### src/rtl/haar_stage_scheduler.sv
// haar_stage_scheduler
//   Runs the Haar cascade for one candidate window at a time. Stages are
//   launched in order (one-cycle start pulse each) and the scheduler waits for
//   the launched stage's verdict. The first reject ends the window early, and
//   so does a stage that stays silent for TIMEOUT cycles. Each window produces
//   exactly one face / no-face result, held until the consumer takes it.
//   Saturating counters record the delivered faces and rejects.
// Ports
//   clk_fpga, reset_fpga         clock (rising edge), async active-low reset
//   cand_valid/ready/index       candidate window handshake, index latched on accept
//   stage_start                  one-hot start pulse to the stage classifiers
//   stage_done/pass              per-stage verdict strobe and verdict
//   res_valid/ready              result handshake
//   res_index/face/stage/timeout result fields, stable while res_valid is high
//   busy                         scheduler not idle
//   face_count, reject_count     saturating delivered-result statistics
module haar_stage_scheduler #(
  parameter int DATA_WIDTH_16 = 16,
  parameter int NUM_STAGES    = 10,
  parameter int STAGE_W       = 4,
  parameter int TIMEOUT       = 1023,
  parameter int TIMEOUT_W     = 10
) (
  input  logic                     clk_fpga,
  input  logic                     reset_fpga,
  input  logic                     cand_valid,
  output logic                     cand_ready,
  input  logic [DATA_WIDTH_16-1:0] cand_index,
  output logic [NUM_STAGES-1:0]    stage_start,
  input  logic [NUM_STAGES-1:0]    stage_done,
  input  logic [NUM_STAGES-1:0]    stage_pass,
  output logic                     res_valid,
  input  logic                     res_ready,
  output logic [DATA_WIDTH_16-1:0] res_index,
  output logic                     res_face,
  output logic [STAGE_W-1:0]       res_stage,
  output logic                     res_timeout,
  output logic                     busy,
  output logic [DATA_WIDTH_16-1:0] face_count,
  output logic [DATA_WIDTH_16-1:0] reject_count
);

  localparam logic [1:0] S_IDLE   = 2'd0;
  localparam logic [1:0] S_LAUNCH = 2'd1;
  localparam logic [1:0] S_WAIT   = 2'd2;
  localparam logic [1:0] S_REPORT = 2'd3;

  localparam logic [STAGE_W-1:0]   LAST_STAGE = STAGE_W'(NUM_STAGES - 1);
  localparam logic [TIMEOUT_W-1:0] TMO_LAST   = TIMEOUT_W'(TIMEOUT - 1);

  logic [1:0]               state_q, state_d;
  logic [STAGE_W-1:0]       stage_q, stage_d;
  logic [TIMEOUT_W-1:0]     timer_q, timer_d;
  logic [DATA_WIDTH_16-1:0] index_q, index_d;
  logic                     face_q, face_d;
  logic                     tmo_q, tmo_d;
  logic [DATA_WIDTH_16-1:0] fcnt_q, fcnt_d;
  logic [DATA_WIDTH_16-1:0] rcnt_q, rcnt_d;

  // One-hot decode of the current stage; it selects which done/pass bit is
  // honoured and doubles as the start pulse pattern.
  logic [NUM_STAGES-1:0] stage_sel;
  for (genvar gi = 0; gi < NUM_STAGES; gi++) begin : g_sel
    assign stage_sel[gi] = (stage_q == STAGE_W'(gi));
  end

  logic cur_done, cur_pass;
  assign cur_done = |(stage_done & stage_sel);
  assign cur_pass = |(stage_pass & stage_sel);

  always_comb begin
    state_d = state_q;
    stage_d = stage_q;
    timer_d = timer_q;
    index_d = index_q;
    face_d  = face_q;
    tmo_d   = tmo_q;
    fcnt_d  = fcnt_q;
    rcnt_d  = rcnt_q;
    case (state_q)
      S_IDLE: begin
        if (cand_valid) begin
          index_d = cand_index;
          stage_d = '0;
          face_d  = 1'b0;
          tmo_d   = 1'b0;
          state_d = S_LAUNCH;
        end
      end
      S_LAUNCH: begin
        timer_d = '0;
        state_d = S_WAIT;
      end
      S_WAIT: begin
        timer_d = timer_q + TIMEOUT_W'(1);
        // A verdict in the final timer cycle still counts; timeout only
        // applies when nothing arrived.
        if (cur_done) begin
          if (!cur_pass) begin
            state_d = S_REPORT;
          end else if (stage_q == LAST_STAGE) begin
            face_d  = 1'b1;
            state_d = S_REPORT;
          end else begin
            stage_d = stage_q + STAGE_W'(1);
            state_d = S_LAUNCH;
          end
        end else if (timer_q == TMO_LAST) begin
          tmo_d   = 1'b1;
          state_d = S_REPORT;
        end
      end
      default: begin
        if (res_ready) begin
          if (face_q) begin
            if (!(&fcnt_q)) fcnt_d = fcnt_q + DATA_WIDTH_16'(1);
          end else begin
            if (!(&rcnt_q)) rcnt_d = rcnt_q + DATA_WIDTH_16'(1);
          end
          state_d = S_IDLE;
        end
      end
    endcase
  end

  always_ff @(posedge clk_fpga or negedge reset_fpga) begin
    if (!reset_fpga) begin
      state_q <= S_IDLE;
      stage_q <= '0;
      timer_q <= '0;
      index_q <= '0;
      face_q  <= 1'b0;
      tmo_q   <= 1'b0;
      fcnt_q  <= '0;
      rcnt_q  <= '0;
    end else begin
      state_q <= state_d;
      stage_q <= stage_d;
      timer_q <= timer_d;
      index_q <= index_d;
      face_q  <= face_d;
      tmo_q   <= tmo_d;
      fcnt_q  <= fcnt_d;
      rcnt_q  <= rcnt_d;
    end
  end

  // cand_ready is qualified with the reset so every output reads 0 while
  // reset is held, even though the state register rests in IDLE.
  assign cand_ready   = (state_q == S_IDLE) & reset_fpga;
  assign busy         = (state_q != S_IDLE);
  assign stage_start  = (state_q == S_LAUNCH) ? stage_sel : '0;
  assign res_valid    = (state_q == S_REPORT);
  assign res_index    = index_q;
  assign res_face     = face_q;
  assign res_stage    = stage_q;
  assign res_timeout  = tmo_q;
  assign face_count   = fcnt_q;
  assign reject_count = rcnt_q;

endmodule

### config.mk
export PLATFORM = ihp-sg13g2
export DESIGN_NAME = haar_stage_scheduler
export DESIGN_NICKNAME = d
export VERILOG_FILES = /design/src/rtl/haar_stage_scheduler.sv
export SDC_FILE = /design/constraint.sdc
export NUM_CORES = 1
export LEC_CHECK = 0
export BUFFER_PORTS_ARGS = -buffer_cell sg13g2_buf_2
export CAP_MARGIN = 20
export CORE_MARGIN = 35
export CORE_UTILIZATION = 40
export CTS_CLUSTER_SIZE = 5
export DETAILED_ROUTE_END_ITERATION = 6
export PLACE_DENSITY = 0.63
export SLEW_MARGIN = 0
export SYNTH_ARGS = -nofsm -noshare
export SYNTH_HDL_FRONTEND = slang
export SYNTH_SLANG_ARGS = --single-unit
### constraint.sdc
create_clock -name clk_fpga -period 1.75 [get_ports clk_fpga]
set_input_delay 0.0875 -clock clk_fpga [delete_from_list [all_inputs] [get_ports clk_fpga]]
set_output_delay 0.0875 -clock clk_fpga [all_outputs]
set_load 0.02 [all_outputs]
-- Word level (Yosys, flattened, before mapping)
Cells that the tools add are included.
- bits in latches: 0
- ROM bits: 0
- output and inout port bits: 67
- memory bits (writable): 0
- memories kept: 0
- bits of input ports: 40
- word-level logic and storage cells: 80
- register bits: 66
- multiply operators: 0
- div/mod/pow operators: 0
- order comparisons: 0
- mux-type cells: 22
- shift operators: 0
- add/subtract/negate cells: 4
- bitwise operators: 7
- reductions and logical operators: 18
- eq/ne operators: 21
- operator list (kind ; count):
    16-bit by 1-bit adder with 16-bit output (second input constant) ; 2
    16-bit AND reduction ; 2
    10-bit bitwise AND ; 2
    10-bit one-hot mux with 2 select lines ; 1
    10-bit OR reduction ; 2
    4-bit by 3-bit equality test with 1-bit output (second input constant) ; 4
    4-bit two-way mux ; 4
    2-bit inequality test (second input constant) ; 7
    2-bit two-way mux ; 6
    4-bit AND reduction ; 3
    10-bit by 1-bit adder with 10-bit output (second input constant) ; 1
    10-bit equality test (second input constant) ; 1
    10-bit two-way mux ; 1
    5-bit AND reduction ; 2
    4-bit by 2-bit equality test with 1-bit output (second input constant) ; 2
    4-bit equality test (second input constant) ; 2
    4-bit one-hot mux with 2 select lines ; 1
    1-bit two-way mux ; 6
    2-bit one-hot mux with 3 select lines ; 1
    2-bit nonzero test ; 3
    4-bit by 1-bit adder with 4-bit output (second input constant) ; 1
    2-bit equality test (second input constant) ; 2
    4-bit by 1-bit equality test with 1-bit output (second input constant) ; 1
    4-bit zero test ; 1
    10 further kinds ; 14

-- Longest topological paths before layout
Gate-level depths: netlist of the first run.
- depth after elaboration: 6
- gate-level depth with buffers: 8

-- Worst setup path before layout of the first run
Ideal clock, no wire load.
- kind: flip-flop to flip-flop
- from: register stage_q[0] (netlist: res_stage[0])
- to: register stage_q[0] (netlist: res_stage[0])
- stages on the path, launching flop included: 9
- path buffers: 2
- arrival: 1.163 ns
- path slack: 0.465 ns
- cell sequence: dfrbpq_1 buf_8 buf_4 nor2b_1 a221oi_1 a21oi_1 o21ai_1 nor3_1 mux2_1
- longest elaborated chain between the ends: 5
- elaborated cells between the ends (all ways): 23
- ends and longest elaborated chain (item ; RTL line ; source):
    from (decl) ; 52 ; logic [STAGE_W-1:0] stage_q, stage_d;
    from (signal assigned) ; 138 ; stage_q <= stage_d;
    4-bit by 1-bit adder with 4-bit output (tied with other cells) ; 105 ; stage_d = stage_q + STAGE_W'(1);
    4-bit two-way mux (tied with other cells) ; 101 ; end else if (stage_q == LAST_STAGE) begin
    4-bit two-way mux (tied with other cells) ; 99 ; if (!cur_pass) begin
    4-bit two-way mux / 2-bit inequality test (equally long branches) ; - ;
    4-bit one-hot mux with 2 select lines / 5-bit AND reduction (equally long branches) ; - ;
Several ways; a longest one is shown, not always the timed one. The select of a mux whose other input is x is not followed.
A chain may end at the register's enable or synchronous reset.

-- Worst setup path in the final report of the first run
- from: register stage_q[0] (netlist: res_stage[0])
- to: register stage_q[2] (netlist: res_stage[2])
Same word-level chain as after synthesis.

==> results of run 1 <==
path summary, 6_finish.rpt:
kind	startpoint	endpoint	slack, ns	cells after the start
setup / recovery	res_stage[0]	res_stage[2]	0.33	7
hold / removal	cand_valid	state_q[0]	0.04	3
setup reg to reg	res_stage[0]	res_stage[2]	0.33	7
hold reg to reg	reject_count[11]	reject_count[11]	0.28	1
max in group asynchronous	reset_fpga	timer_q[2]	1.27	3
min in group asynchronous	reset_fpga	timer_q[3]	0.12	2
metrics by stage:
stage	cell area, sq um	std cells	utilization [%]
after floorplan	6190	348	-
after global placement	7160	463	47.8
after detailed placement	7160	463	47.8
after CTS	7930	512	52.9
after global routing	7930	512	52.9
final	7930	512	52.9
routing by layer:
| metal | vias to the layer above | wire length, microns | GRT usage, % |
|---|---|---|---|
| Metal1 | 1572 | - | - |
| Metal2 | 1323 | 7930 | 13.1 |
| Metal3 | 16 | 6760 | 8.51 |
| Metal4 | 0 | 75 | 0 |
| Metal5 | - | 0 | 0 |
cell families after synthesis:
group                  synth area share [%]
flip-flops                             52.3
AO/OA/AOI/OAI                          8.09
XOR/XNOR                               6.10
buffers and inverters                  3.96
multiplexers                           8.21
AND/OR/NAND/NOR                        21.4
Yosys cell counts, drive strengths merged (10+ instances only):
| master | instances | area share, % |
|---|---|---|
| mux2 | 28 | 8.2 |
| and2 | 11 | 1.6 |
| inv | 14 | 1.2 |
| a21oi | 17 | 2.5 |
| xor2 | 10 | 2.3 |
| nand3 | 24 | 3.5 |
| nand2 | 33 | 3.9 |
| o21ai | 21 | 3.1 |
| buf | 15 | 2.7 |
| nor2 | 35 | 4.2 |
| xnor2 | 16 | 3.8 |
| dfrbpq | 66 | 52 |
| nor3 | 10 | 1.5 |
repair_timing:
item	CTS	global route
hold endpoints to repair	18	0
hold buffers	18	0
setup buffers	0	0
endpoints found under the setup margin	0	0
state kept, by name, indices dropped and copies added (netlist names):
register and flops:
state_q 2, timer_q 10, reject_count 16, face_count 16
res_stage 4, res_timeout 1, res_face 1, res_index 16
worst min-delay path: stages:
cell and delay [ns]:
buf_2 0.09, o21ai_1 0.10, a22oi_1 0.06
power groups by stage:
stage	clock, mW	combinational (mW)	sequential [mW]
after floorplan	0	0.00745	2.03
after global placement	0	0.0623	2.03
after detailed placement	0	0.0632	2.03
after CTS	1.19	0.0883	2.01
after global routing	1.25	0.0940	2.01
final	1.16	0.0882	2.01
layout make-up:
cell class / count / area (sq um)
fill: 845 / 7050
clock buffer: 17 / 392
timing repair buffer: 148 / 1440
inverter: 14 / 76.2
sequential: 66 / 3230
clock inverter: 14 / 76.2
multi-input combinational: 253 / 2710
==> reports/results.ini, run 1 <==
[run_status]
status=complete, but fails checks
violations=fanout limit

[die]
core.rowCount=32
start_util_pct=41.3
io_pins=107
core_area_sq_um=15000
tap_cells=0
die_h_microns=194
die_area_sq_um=37800
die_w_microns=194

[pwr]
powerDensity_nw_per_um2=411
power_mw=3.26
switching_share_pct=14.9
peakVddDrop_mv=20.8
seq_power_share_pct=61.6
p_int_mw=2.77
combPwrFrac_pct=2.7
clkPwrFrac_pct=35.7
power_leakage_nw=491
power.switching_mw=0.486

[sta]
tns_ns=0
hold_viol_final=0
finalSetupViolCount=0
fmax_mhz=703
worst_slack_ns=0.329
rsz0062_at_grt=false
worst_hold_slack_ns=0.0389
fin_crit_ns=1.42
skew_ns=0.00213
slew_headroom_pct=86.4
max_slew.worst_pin.slew_ns=0.340
slew_viol_final=0
post-route-period-util_pct=81.2
drv_fanout=1

[cts]
clk_latency_ns=0.33
cts_resized=0
cts.sinks=66
cts.reportedPaths.clkPinSlew_ns=0.03
tritoncts.num_buffers=17
cts_root_buffer=buf_4
htreeDepth=4
cts_max_path_buffers=2
cts_tree=built

[setup_path]
worstPathArrival_ns=1.62
start_kind=flop
path_class=reg -> reg
endpoint_kind=flop
crit_required_ns=1.95
crit_family=compound AO/OA/AOI/OAI gates
max_stage_delay_ns=0.30
cp_cell_sequence=buf_1, mux2_1, nand3_1, nand3_1, o21ai_1, a22oi_1, o21ai_1
crit_fanout=7
cp_slowest_cell=o21ai_1
worst-path-buf-inv=1

[global_route]
grt_max_degree=17
overflow=0
antenna_found_initial=0
grt_pass1_wl_microns=21800
grt_use_total_pct=5.29
grt_pass1_vias=3053

[placement]
gp_congestion=0.588
pre_cts_ws_ns=0.367
io_buffers=106
dp_hpwl_microns=11800

[synthesis]
ys_types=31
ys_warn_count=1
synth-seq-cells=66
avgSynthCellArea_sq_um=17.8
syn_inst=348
synth_nets=388
syn_area_sq_um=6190
ys_seq_area_share_pct=52.3
ys.flop_type=dfrbpq_1

[cells_and_area]
nNetsFinal=540
syn_to_final_growth_pct=28.1
mostFrequentLayoutCells=buf_2, dfrbpq_1, nor2_1, nand2_1
drive_above_1_share_pct=25.8
diodes=0
final_common_cell=buf_2

[detailed_routing]
antenna_left=0
drc=0
vias=2911
viasPerCell=5.69
totalWireLength_microns=14800
first_iter_violations=143
wl_per_cell_microns=28.8
drtPass1Iterations=4

[worst_hold_path]
hp-class=in -> reg

[job]
maxCapViolCount=0

Power figures use the tool's default switching activity.
==> inputs of run 2 (changes only) <==
==> constraint.sdc (replaced) <==
create_clock -name clk_fpga -period 1.4 [get_ports clk_fpga]
set_input_delay 0.07 -clock clk_fpga [delete_from_list [all_inputs] [get_ports clk_fpga]]
set_output_delay 0.07 -clock clk_fpga [all_outputs]
set_load 0.02 [all_outputs]
==> reports/results.ini, run 2 (synthesized netlist as in run 1, its figures left out) <==
[placement]
dp_hpwl_microns=12000  ; was 11,800 microns
gp_congestion=0.590  ; was 0.588
placedCellCount=479  ; was 463
io_buffers=106  ; unchanged

[die]
tap_cells=0  ; unchanged
die_area_sq_um=37800  ; unchanged
core_area_sq_um=15000  ; unchanged
start_util_pct=41.3  ; unchanged
die_w_microns=194  ; unchanged
io_pins=107  ; unchanged
die_h_microns=194  ; unchanged
core.rowCount=32  ; unchanged

[cells_and_area]
mostFrequentLayoutCells=buf_2, dfrbpq_1, nor2_1, buf_1, nand2_1  ; was buf_2, dfrbpq_1, nor2_1, nand2_1
drive_above_1_share_pct=26.5  ; was 25.8%
diodes=0  ; unchanged
syn_to_final_growth_pct=30.7  ; was 28.1%
layout.cells.non_filler=528  ; was 512
final_common_cell=buf_2  ; unchanged
nNetsFinal=556  ; was 540

[setup_path]
endpoint_kind=flop  ; unchanged
worstPathArrival_ns=1.51  ; was 1.62 ns
crit_required_ns=1.61  ; was 1.95 ns
crit_family=simple AND/OR/NAND/NOR gates  ; was compound AO/OA/AOI/OAI gates
worst-path-buf-inv=0  ; was 1
crit_fanout=5  ; was 7
start_kind=flop  ; unchanged
max_stage_delay_ns=0.23  ; was 0.30 ns
cp_slowest_cell=dfrbpq_1  ; was o21ai_1
cp_cell_sequence=nand3_1, nor4_2, nor2b_2, and3_2, and4_1, xor2_1  ; was buf_1, mux2_1, nand3_1, nand3_1, o21ai_1, a22oi_1, o21ai_1
path_class=reg -> reg  ; unchanged

[detailed_routing]
totalWireLength_microns=14900  ; was 14,800 microns
vias=3006  ; was 2,911
drtPass1Iterations=4  ; unchanged
antenna_left=0  ; unchanged
drc=0  ; unchanged
viasPerCell=5.69  ; about the same
wl_per_cell_microns=28.2  ; was 28.8 microns
first_iter_violations=99  ; was 143

[pwr]
power_leakage_nw=485  ; was 491 nW
peakVddDrop_mv=11.8  ; was 20.8 mV
powerDensity_nw_per_um2=502  ; was 411 nW/um^2

[cts]
cts_max_path_buffers=2  ; unchanged
cts_root_buffer=buf_4  ; unchanged
htreeDepth=4  ; unchanged
tritoncts.num_buffers=17  ; unchanged
cts_tree=built  ; unchanged
clk_latency_ns=0.33  ; about the same
cts.reportedPaths.clkPinSlew_ns=0.03  ; about the same
cts.sinks=66  ; unchanged

[sta]
slew_viol_final=0  ; unchanged
slew_headroom_pct=89.1  ; was 86.4%
drv_fanout=1  ; unchanged
fin_crit_ns=1.30  ; was 1.42 ns
rsz0062_at_grt=false  ; unchanged
skew_ns=0.00575  ; was 0.00213 ns
finalSetupViolCount=0  ; unchanged
post-route-period-util_pct=92.5  ; was 81.2%
hold_viol_final=0  ; unchanged
tns_ns=0  ; unchanged
max_slew.worst_pin.slew_ns=0.272  ; was 0.340 ns
fmax_mhz=772  ; was 703 MHz

[global_route]
grt_max_degree=17  ; unchanged
grt_pass1_vias=3051  ; was 3,053
overflow=0  ; unchanged
antenna_found_initial=0  ; unchanged
grt_pass1_wl_microns=21900  ; was 21,800 microns
grt_use_total_pct=5.32  ; was 5.29%

[run_status]
violations=fanout limit  ; unchanged
status=complete, but fails checks  ; unchanged

[worst_hold_path]
hp-class=in -> reg  ; unchanged

[job]
maxCapViolCount=0  ; unchanged

run 2: cell count changes in the layout (fill, tap and decap cells not counted), sizes merged:
cell         before  now
buf             147  162
dlygate4sd3      18   19
run 2: per-layer routing:
| layer | track usage, % | vias up | routed length [microns] |
|---|---|---|---|
| Metal1 | - | 1611 | - |
| Metal2 | 12.8 | 1358 | 7730 |
| Metal3 | 8.89 | 37 | 7030 |
| Metal4 | 0 | 0 | 152 |
| Metal5 | 0 | - | 0 |
run 2: per-stage QoR:
step	worst slack, ns	instance area, sq um	utilization [%]	total power, mW	hold slack (ns)
4_1_cts	0.0108	8080	53.9	4.09	0.00387
3_3_place_gp	0.155	7300	48.7	2.62	0.263
2_1_floorplan	0.115	6190	-	2.55	0.167
6_report	0.105	8080	54.0	4.06	0.0178
5_1_grt	0.00461	8080	54.0	4.18	0.0190
3_5_place_dp	0.0600	7300	48.7	2.62	0.264
run 2: layout make-up:
type / instances / area (sq um)
inverters: 14 / 78.0
repair buffers: 164 / 1590
multi-input cells: 253 / 2720
flip-flops and latches: 66 / 3240
fillers: 827 / 6890
clock inverters: 14 / 76.2
clock buffers: 17 / 392
run 2: power breakdown:
group / total [mW] / switching [mW] / internal [mW]
logic: 0.114 / 0.0456 / 0.0680
clock network: 1.43 / 0.543 / 0.890
registers: 2.51 / 0 / 2.51
run 2: repair_timing:
item,in CTS,in global routing
hold endpoints to repair,21,0
resized for setup,1,6
cloned,0,0
setup buffers,0,0
setup endpoints to repair,3,10
hold buffers,19,0
run 2: tightest hold or removal path, delay by kind of cell:
kind | cells | cell delay [ns]
buf+inv | 1 | 0.08
compound gates | 2 | 0.16
run 2: worst paths after layout:
path / slack, ns / depth (start not counted) / from / end
min: 0.02 / 3 / cand_valid / state_q[0]
max in group asynchronous: 0.51 / 4 / reset_fpga / state_q[1]
min reg2reg: 0.29 / 1 / face_count[11] / face_count[11]
max: 0.10 / 6 / reject_count[2] / reject_count[11]
min in group asynchronous: 0.35 / 2 / reset_fpga / face_count[11]
max reg2reg: 0.10 / 6 / reject_count[2] / reject_count[11]
==> inputs of run 3 (changes only) <==
--- a/config.mk
+++ b/config.mk
@@ -9,6 +9,7 @@
 export CAP_MARGIN = 20
 export CORE_MARGIN = 35
 export CORE_UTILIZATION = 40
+export CTS_BUF_LIST = sg13g2_buf_16
 export CTS_CLUSTER_SIZE = 5
 export DETAILED_ROUTE_END_ITERATION = 6
 export PLACE_DENSITY = 0.63
==> reports/results.ini, run 3 (synthesized netlist as in run 1, its figures left out) <==
[cts]
cts.sinks=66  ; unchanged
clk_latency_ns=0.21  ; was 0.33 ns
cts_tree=built  ; unchanged
postCtsHoldBufs=0  ; was 19
cts_root_buffer=buf_16  ; was buf_4
tritoncts.num_buffers=17  ; unchanged
htreeDepth=4  ; unchanged
cts_max_path_buffers=2  ; unchanged
cts.reportedPaths.clkPinSlew_ns=0.02  ; was 0.03 ns

[setup_path]
reg2reg_depth=6  ; unchanged
path_class=reg -> reg  ; unchanged
crit_required_ns=1.49  ; was 1.61 ns
start_kind=flop  ; unchanged
endpoint_kind=flop  ; unchanged
crit_fanout=5  ; unchanged
worstPathArrival_ns=1.39  ; was 1.51 ns

[detailed_routing]
routed-wl-metal3_microns=6970  ; was 7030 microns
dr_wl_metal4_microns=53  ; was 152 microns
viasPerCell=5.69  ; about the same
vias=2906  ; was 3,006
wl_per_cell_microns=28.7  ; was 28.2 microns
totalWireLength_microns=14700  ; was 14,900 microns
antenna_left=0  ; unchanged
drt-metal2-wl_microns=7640  ; was 7730 microns
drtPass1Iterations=4  ; unchanged
first_iter_violations=90  ; was 99
drc=0  ; unchanged

[global_route]
overflow=0  ; unchanged
grt_pass1_vias=2984  ; was 3,051
grt_pass1_wl_microns=21500  ; was 21,900 microns
antenna_found_initial=0  ; unchanged
grt_max_degree=17  ; unchanged
grt_use_total_pct=5.21  ; was 5.32%

[die]
tap_cells=0  ; unchanged
core.rowCount=32  ; unchanged
core_area_sq_um=15000  ; unchanged
die_w_microns=194  ; unchanged
io_pins=107  ; unchanged
die_h_microns=194  ; unchanged
start_util_pct=41.3  ; unchanged
die_area_sq_um=37800  ; unchanged

[sta]
post-route-period-util_pct=92.7  ; was 92.5%
hold_viol_final=0  ; unchanged
slew_headroom_pct=89.0  ; was 89.1%
slew_viol_final=0  ; unchanged
drv_fanout=1  ; unchanged
finalSetupViolCount=0  ; unchanged
fmax_mhz=771  ; was 772 MHz
fin_crit_ns=1.30  ; about the same
skew_ns=0.00400  ; was 0.00575 ns
max_slew.worst_pin.slew_ns=0.276  ; was 0.272 ns

[cells_and_area]
diodes=0  ; unchanged
mostFrequentLayoutCells=buf_2, dfrbpq_1, buf_1, nor2_1, nand2_1  ; was buf_2, dfrbpq_1, nor2_1, buf_1, nand2_1
syn_to_final_growth_pct=31.8  ; was 30.7%
drive_above_1_share_pct=26.4  ; was 26.5%
fin_area_sq_um=8150  ; was 8080 sq um
layout.cells.non_filler=511  ; was 528
fillerInstances=814  ; was 827
final_common_cell=buf_2  ; unchanged
nNetsFinal=539  ; was 556

[placement]
gp_congestion=0.590  ; unchanged
placedCellCount=479  ; unchanged
io_buffers=106  ; unchanged
dp_hpwl_microns=12000  ; unchanged
placed_area_sq_um=7300  ; unchanged

[pwr]
power_leakage_nw=486  ; was 485 nW
peakVddDrop_mv=14.8  ; was 11.8 mV
powerDensity_nw_per_um2=622  ; was 502 nW/um^2

[job]
maxCapViolCount=0  ; unchanged

[run_status]
violations=fanout limit  ; unchanged
status=complete, but fails checks  ; unchanged

[worst_hold_path]
hp-class=in -> reg  ; unchanged
hold_path_depth=2  ; was 3

[run 3: cell count changes in the layout (fill, tap and decap cells not counted), moves of 2 or more]
cell,change
buf_16,+17
nand2_1,+2
buf_2,-2
nand2_2,-2
buf_1,+4
dlygate4sd3_1,-19
buf_8,-16
[run 3: area by class of cell]
cell class / count / area (sq um) / share of cell area [%]
clock inverters: 14 / 76.2 / 0.935
inverters: 14 / 78.0 / 0.957
multi-input cells: 253 / 2710 / 33.2
repair buffers: 147 / 1290 / 15.8
flip-flops and latches: 66 / 3240 / 39.7
clock buffers: 17 / 771 / 9.46
[run 3: worst max-delay path, stage by stage (launching register included)]
cell      delay [ns]
dfrbpq_1        0.22
nand3_1         0.16
nor4_2          0.17
nor2b_2         0.17
and3_2          0.18
and4_1          0.17
xor2_1          0.09
[run 3: path summary, 6_finish.rpt]
path,from,to,slack (ns)
max in group asynchronous,reset_fpga,res_stage[3],0.75
min reg2reg,face_count[11],face_count[11],0.28
max reg2reg,reject_count[2],reject_count[11],0.10
min in group asynchronous,reset_fpga,face_count[11],0.11
min,cand_index[15],res_index[15],0.05
max,reject_count[2],reject_count[11],0.10
[run 3: power breakdown]
group / total [mW] / switching [mW] / internal (mW)
combinational: 0.0800 / 0.0402 / 0.0397
sequential: 2.52 / 0 / 2.52
clock: 2.47 / 0.693 / 1.78
[run 3: routing by layer]
metal	track usage, %	part of all wire [%]	up-vias
Metal5	0	0	-
Metal4	0	0.36	0
Metal3	8.85	48	25
Metal2	12.3	52	1302
Metal1	-	-	1579
[run 3: metrics by stage]
stage,power [mW],TNS (ns),hold slack (ns),worst slack [ns],util (%)
floorplan,2.55,0,0.167,0.115,-
global placement,2.62,0,0.263,0.155,48.7
detailed placement,2.62,0,0.264,0.0600,48.7
CTS,5.10,0,0.0310,0.0503,54.4
global route,5.18,-0.00889,0.0294,-0.00889,54.4
finish,5.07,0,0.0528,0.103,54.4
[run 3: what timing repair did]
item | 4_1_cts | 5_1_grt
endpoints found under the setup margin | 0 | 4
setup buffers | 0 | 1
resized for setup | 0 | 2
